File: src/rtl/glitch_sweep.sv
// Delay-sweep sequencer: for each delay in [start..end] by step, requests one target reset,
// waits the delay after reset completes, then fires one glitch pulse of programmed width.
module glitch_sweep #(
    parameter int unsigned DELAY_W = 16,
    parameter int unsigned WIDTH_W = 8,
    parameter int unsigned CNT_W   = 16
) (
    input  logic               clk_in,
    input  logic               rst_n,
    input  logic               start,
    input  logic               abort,
    input  logic [DELAY_W-1:0] delay_start,
    input  logic [DELAY_W-1:0] delay_end,
    input  logic [DELAY_W-1:0] delay_step,
    input  logic [WIDTH_W-1:0] pulse_width,
    input  logic               reset_ready,
    output logic               reset_en,
    output logic               glitch_o,
    output logic               busy,
    output logic               done,
    output logic [DELAY_W-1:0] cur_delay,
    output logic [CNT_W-1:0]   attempts
);

    typedef enum logic [2:0] {
        ST_IDLE,
        ST_ARM,
        ST_WAIT_RST,
        ST_DELAY,
        ST_PULSE,
        ST_NEXT
    } state_t;

    state_t               state_q, state_d;
    logic [DELAY_W-1:0]   end_q, end_d;
    logic [DELAY_W-1:0]   step_q, step_d;
    logic [WIDTH_W-1:0]   width_q, width_d;
    logic [DELAY_W-1:0]   dcnt_q, dcnt_d;
    logic [WIDTH_W-1:0]   pcnt_q, pcnt_d;
    logic [DELAY_W-1:0]   cur_delay_d;
    logic [CNT_W-1:0]     attempts_d;
    logic                 reset_en_d, glitch_o_d, busy_d, done_d;
    logic [DELAY_W:0]     next_sum;

    // State and registered outputs
    always_ff @(posedge clk_in or negedge rst_n) begin
        if (!rst_n) begin
            state_q   <= ST_IDLE;
            end_q     <= '0;
            step_q    <= '0;
            width_q   <= '0;
            dcnt_q    <= '0;
            pcnt_q    <= '0;
            cur_delay <= '0;
            attempts  <= '0;
            reset_en  <= 1'b0;
            glitch_o  <= 1'b0;
            busy      <= 1'b0;
            done      <= 1'b0;
        end else begin
            state_q   <= state_d;
            end_q     <= end_d;
            step_q    <= step_d;
            width_q   <= width_d;
            dcnt_q    <= dcnt_d;
            pcnt_q    <= pcnt_d;
            cur_delay <= cur_delay_d;
            attempts  <= attempts_d;
            reset_en  <= reset_en_d;
            glitch_o  <= glitch_o_d;
            busy      <= busy_d;
            done      <= done_d;
        end
    end

    assign next_sum = {1'b0, cur_delay} + {1'b0, step_q};

    // Next-state and next-output logic
    always_comb begin
        state_d     = state_q;
        end_d       = end_q;
        step_d      = step_q;
        width_d     = width_q;
        dcnt_d      = dcnt_q;
        pcnt_d      = pcnt_q;
        cur_delay_d = cur_delay;
        attempts_d  = attempts;
        reset_en_d  = 1'b0;
        glitch_o_d  = 1'b0;
        done_d      = 1'b0;

        case (state_q)
            ST_IDLE: begin
                if (start) begin
                    attempts_d = '0;
                    if (delay_start > delay_end) begin
                        done_d = 1'b1;
                    end else begin
                        end_d       = delay_end;
                        step_d      = delay_step;
                        width_d     = (pulse_width == '0) ? WIDTH_W'(1) : pulse_width;
                        cur_delay_d = delay_start;
                        state_d     = ST_ARM;
                    end
                end
            end
            ST_ARM: begin
                if (reset_ready) begin
                    reset_en_d = 1'b1;
                    state_d    = ST_WAIT_RST;
                end
            end
            ST_WAIT_RST: begin
                // reset_en is still high in the first cycle here, while ready is stale
                if (!reset_en && reset_ready) begin
                    dcnt_d  = cur_delay;
                    state_d = ST_DELAY;
                end
            end
            ST_DELAY: begin
                if (dcnt_q == '0) begin
                    glitch_o_d = 1'b1;
                    pcnt_d     = width_q - WIDTH_W'(1);
                    attempts_d = (attempts == '1) ? attempts : attempts + CNT_W'(1);
                    state_d    = ST_PULSE;
                end else begin
                    dcnt_d = dcnt_q - DELAY_W'(1);
                end
            end
            ST_PULSE: begin
                if (pcnt_q == '0) begin
                    state_d = ST_NEXT;
                end else begin
                    glitch_o_d = 1'b1;
                    pcnt_d     = pcnt_q - WIDTH_W'(1);
                end
            end
            ST_NEXT: begin
                if (next_sum[DELAY_W] || (next_sum[DELAY_W-1:0] > end_q) || (step_q == '0)) begin
                    done_d  = 1'b1;
                    state_d = ST_IDLE;
                end else begin
                    cur_delay_d = next_sum[DELAY_W-1:0];
                    state_d     = ST_ARM;
                end
            end
            default: state_d = ST_IDLE;
        endcase

        // abort overrides everything, progress counters are frozen
        if (abort) begin
            state_d     = ST_IDLE;
            reset_en_d  = 1'b0;
            glitch_o_d  = 1'b0;
            done_d      = 1'b0;
            cur_delay_d = cur_delay;
            attempts_d  = attempts;
        end

        busy_d = (state_d != ST_IDLE);
    end

endmodule

File: config.mk
export PLATFORM = ihp-sg13g2
export DESIGN_NAME = glitch_sweep
export DESIGN_NICKNAME = d
export VERILOG_FILES = /design/src/rtl/glitch_sweep.sv
export SDC_FILE = /design/constraint.sdc
export NUM_CORES = 1
export LEC_CHECK = 0
export BUFFER_PORTS_ARGS = -buffer_cell sg13g2_buf_2
export CORE_MARGIN = 22
export CORE_UTILIZATION = 46
export CTS_BUF_LIST = sg13g2_buf_8
export DETAILED_ROUTE_END_ITERATION = 6
export GPL_TIMING_DRIVEN = 0
export PLACE_DENSITY = 0.65
export SKIP_CTS_REPAIR_TIMING = 1
export SLEW_MARGIN = 25
export SYNTH_ARGS = -nofsm -noshare
export SYNTH_HDL_FRONTEND = slang
export SYNTH_SLANG_ARGS = --single-unit
File: constraint.sdc
create_clock -name clk_in -period 2.6 [get_ports clk_in]
set_clock_uncertainty 0.15 [all_clocks]
set_input_delay 0.65 -clock clk_in [delete_from_list [all_inputs] [get_ports clk_in]]
set_output_delay 0.65 -clock clk_in [all_outputs]
set_load 0.05 [all_outputs]
* After elaboration in Yosys (flattened, before gate mapping)
Index checks and enable logic that the tools add are counted.
Word-level totals: register bits 103, output and inout bits 36, logic and storage cells 90
Cells by class: add/subtract/negate cells 5, $lt $le $gt $ge 2, equality and inequality tests 14, mux-type cells 36, bitwise operators 2, reduce and logical (&&, ||, !) cells 19
Operator list (number):
- 16-bit two-way mux | 8
- 16-bit one-hot mux with 2 select lines | 3
- 16-bit > comparator | 2
- 16-bit zero test | 2
- 8-bit two-way mux | 3
- 3-bit two-way mux | 7
- 3-bit one-hot mux with 6 select lines | 1
- 16-bit by 16-bit adder with 17-bit output | 1
- 16-bit by 1-bit adder with 16-bit output, second input constant | 1
- 16-bit equality test, second input constant | 1
- 8-bit zero test | 2
- 2-bit inequality test, second input constant | 8
- 8-bit one-hot mux with 2 select lines | 1
- 16-bit by 1-bit subtractor with 16-bit output, second input constant | 1
- 8-bit by 1-bit subtractor with 8-bit output, second input constant | 2
- 1-bit two-way mux | 11
- 5-bit AND reduction | 2
- 3-bit AND reduction | 3
- 2-bit nonzero test | 4
- 3-bit by 2-bit equality test with 1-bit output, second input constant | 2
- 3-bit equality test, second input constant | 2
- 1-bit one-hot mux with 2 select lines | 2
- 3-bit by 1-bit equality test with 1-bit output, second input constant | 1
- 3-bit zero test | 1
- other kinds (5) | 7

* Logic depth before layout (Yosys ltp)
depth in word-level cells 8, mapped depth 17, mapped depth without buffers 12

* Worst setup path before layout
Ideal clock, no wire load.
path kind reg2reg, from reg cur_delay[0], to reg cur_delay[9], setup time 0.126 ns, arrival 2.460 ns, slack -0.136 ns, stages on the path, launching flop included 17, path buffers 4, clock period less this slack 2.736 ns, cell sequence dfrbpq_1 > buf_16 > a21o_2 > a221oi_1 > buf_8 > a21oi_2 > a221oi_1 > mux2_1 > a22oi_1 > nand4_1 > nor4_1 > nor3_1 > o21ai_1 > buf_8 > buf_16 > mux2_1 > o21ai_1
Between the ends: cells in the longest elaborated chain, start to end 6, elaborated cells between the ends (all ways) 8, those cells by class add/sub (1); order compare (1); eq/ne (1); mux (2); reduce/logical (3)
RTL lines:
- start, declared | line 21 | output logic [DELAY_W-1:0] cur_delay,
- start signal, assigned | line 67 | cur_delay <= cur_delay_d;
- 16-bit by 16-bit adder with 17-bit output (*) | line 76 | assign next_sum = {1'b0, cur_delay} + {1'b0, step_q};
- 16-bit > comparator | line 139 | if (next_sum[DELAY_W] || (next_sum[DELAY_W-1:0] > end_q) || (step_q == '0)) begin
- 1-bit logical OR (2 in series) | line 139
- 2-bit inequality test (no source line)
- 5-bit AND reduction (no source line)
Every way passes the cells marked *; elsewhere a longest branch is shown, timed or not. The select of a mux whose other input is x is not followed. A chain may end at the register's enable or synchronous reset.

* Final worst setup path
Same ends and word-level chain as after synthesis.

==> summary.txt <==
Global routing
  – Number of global-route vias before repair: 8713
  – Grt total ovfl: 0
  – First-pass GRT wire length: 61800 um
  – Initial antenna violation count: 0
  – Largest net degree at the start of global routing: 17
  – GRT Overall Usage: 10.5%

Layout
  – Ratio of cells with drive above 1 in the final layout: 20.7%
  – Area occupied by multi-input gates: 9030 sq um
  – Fill count: 1894
  – Number of diodes: 0
  – Final nets: 1423
  – Layout area overhead: 19.7%
  – FF/Latch Area: 5060 sq um

Synthesis
  – Synth top cells by count: 130 x o21ai_1, 109 x nor2_1, 103 x dfrbpq_1, 76 x a21oi_1, 74 x nand2_1
  – Ranking of synthesized cells by area: dfrbpq_1 32%, o21ai_1 7.6%, nor2_1 5.1%
  – Syn_nets: 1167
  – Most common cell in the netlist: o21ai_1
  – Seq/Total Area, Yosys: 32.5%
  – Synth Area per Inst: 14.1 sq um
  – Warnings, synthesis: 1
  – Yosys top cell by area: dfrbpq_1
  – Seq cells post-synth: 103
  – Ys flop type: dfrbpq_1
  – Cell variety after synth: 43
  – Post-Synthesis Cells: 1106
  – Area share of the largest cell type after synthesis: 32.5%
  – Post-Synthesis Cell Area: 15500 sq um

Die
  – Row count: 48
  – Initial core utilization: 46.7%
  – Die ar.: 51900 sq um
  – Well Taps: 0
  – Die width: 228 um
  – Ports: 97
  – Die H: 228 um
  – Core Box Area: 33300 sq um

Worst setup path
  – Critical Path RT: 2.54 ns
  – Max incr delay on CP: 0.20 ns
  – Arr. time, crit path: 3.01 ns
  – Crit. End Element: flip-flop
  – Setup Crit Path Kind: flip-flop to flip-flop
  – Critical-path maximum fanout: 8
  – Cell at the slowest stage of the critical path: dfrbpq_2
  – Crit path cell chain: buf_8 -> a21o_2 -> a221oi_1 -> buf_2 -> buf_8 -> buf_16 -> a21oi_2 -> buf_1 -> a221oi_1 -> buf_2 -> xnor2_1 -> a22oi_1 -> nand4_1 -> buf_2 -> buf_1 -> nor4_2 -> nor3_2 -> o21ai_1 -> buf_8 -> buf_16 -> buf_16 -> buf_16 -> mux2_1 -> o21ai_1
  – Most used cell, CP: buf_16
  – Setup crit start kind: flip-flop

Pwr
  – Comb pwr share: 49.6%
  – Pleak: 1.03 uW
  – Clk network pwr share: 12.4%
  – Internal power: 4960 uW
  – Pwr Total: 7620 uW
  – Max IR drop VDD: 9.72 mV
  – P_sw: 2660 uW
  – Sw Share: 34.9%
  – Pwr dens: 410 nW/um^2
  – Sequential power share: 38.0%

Timing
  – RSZ-0062 raised after global routing: true
  – Fmax: 326 MHz
  – Slew margin rel.: 84.6%
  – Setup violations, final: 19
  – Period utilization: 118%
  – Tightest Pin Transition: 0.386 ns
  – Final setup margin: -0.471 ns
  – Final period demand of the worst path: 3.07 ns
  – Final Max Tran Viols: 0
  – Max-fanout violation count: 1
  – Final Hold Vio Count: 0

Place
  – Final GP Congestion: 0.527
  – Setup WS pre-CTS: -1.31 ns
  – Buffers added on ports: 95
  – Final HPWL DP: 33100 um

Routing
  – DRC violations left: 0
  – Total number of vias: 8998
  – Via density: 6.54
  – Total wire length: 41800 um
  – DRT Pass-1 Iters: 5
  – 1st-iter DRT viols: 588
  – Final antenna-violating net count: 0
  – Avg WL per Cell: 30.4 um

Run status
  – Run status: finished, violations left
  – Failing checks: max-fanout violations, negative setup slack

Clocking
  – Worst-skew pair later-pin latency: 0.25 ns
  – CTS Root Buffer Type: buf_8
  – CTS Buffer Depth: 2
  – CTS HTree Levels: 4
  – CTS tree: done
  – Number of buffers created by CTS: 17
  – Clock Sinks: 103
  – Clock-pin slew of the registers on the worst-case setup and hold paths: 0.04 ns

Run
  – Max-Cap Viols: 0

Min path
  – Hold Crit Class: flip-flop to flip-flop
==> sequential cells by signal, indices dropped and copies added, names as in the netlist <==
signal / count
step_q: 16
done: 1
pcnt_q: 8
attempts: 16
reset_en: 1
cur_delay: 16
width_q: 8
end_q: 16
glitch_o: 1
dcnt_q: 16
busy: 1
state_q: 3
==> cells in the final DEF, fill, tap and decap left out, types with 7 or more instances in the layout <==
master and n:
a21o_1 19, a21oi_1 71, a21oi_2 10, a221oi_1 30, a22oi_1 24, and2_1 38
and3_1 13, buf_1 143, buf_16 11, buf_2 129, buf_4 22, buf_8 49
dfrbpq_1 97, inv_1 61, mux2_1 43, nand2_1 73, nand2b_1 25, nand3_1 36
nand3b_1 12, nand4_1 17, nor2_1 105, nor2_2 7, nor2b_1 13, nor3_1 37
nor3_2 11, nor4_1 18, nor4_2 9, o21ai_1 130, or2_1 15, or3_1 7
or4_1 12, xnor2_1 28, xor2_1 18
==> final cells by class <==
cell class,instances,area share [%]
Multi-Input combinational cell,855,48.5
Sequential cell,103,27.2
Timing Repair Buffer,243,13.0
Buffer,94,7.35
Clock buffer,17,2.15
Inverter,48,1.42
Clock inverter,15,0.439
==> logic make-up (layout without fill, tap and decap cells) <==
group	after synthesis	in the layout	share of synthesized area [%]
AND/OR/NAND/NOR	476	476	28.5
XOR/XNOR	46	46	4.29
buffers and inverters	148	417	10.5
AO/OA/AOI/OAI	286	286	18.7
multiplexers	47	47	5.53
flip-flops	103	103	32.5
==> worst paths after layout <==
path | from | end | slack (ns) | cells after the start
min in group asynchronous | rst_n | step_q[15] | 0.77 | 2
max in group asynchronous | rst_n | width_q[0] | 0.86 | 5
min reg2reg | dcnt_q[4] | dcnt_q[4] | 0.14 | 2
max | cur_delay[0] | cur_delay[9] | -0.47 | 24
min | dcnt_q[4] | dcnt_q[4] | 0.14 | 2
max reg2reg | cur_delay[0] | cur_delay[9] | -0.47 | 24
==> critical path: cells and delay by family, from the launching register on <==
kind / cells / cell delay (ns)
AO/OA/AOI/OAI: 7 / 0.84
XOR/XNOR: 1 / 0.07
AND/OR/NAND/NOR: 3 / 0.37
buffers and inverters: 12 / 1.11
multiplexers: 1 / 0.15
flip-flops: 1 / 0.20
==> power by group through the flow <==
stage,Sequential [uW],Combinational (uW),Clock (uW)
detailed placement,2910,3240,0
floorplan,2950,2340,0
global route,2930,4050,1030
CTS,2890,3260,963
global placement,2910,3120,0
finish,2900,3780,945
==> per-layer routing <==
layer | up-vias | track usage, % | wire length (um)
Metal1 | 4502 | - | -
Metal3 | 378 | 18.3 | 20100
Metal5 | - | 0 | 78
Metal4 | 10 | 0.555 | 2470
Metal2 | 4108 | 23.6 | 19200
==> stage by stage <==
stage	instances	TNS, ns	area (sq um)	hold slack [ns]	util [%]
floorplan	1106	0	15600	0.118	-
global placement	1201	-22.95	16400	0.132	49.3
detailed placement	1283	-47.97	17000	0.133	51.1
CTS	1315	-38.71	17500	0.145	52.6
global route	1375	-9.10	18600	0.155	55.9
finish	1375	-7.39	18600	0.141	55.9
Note: power is estimated with default switching activity, not from simulation.
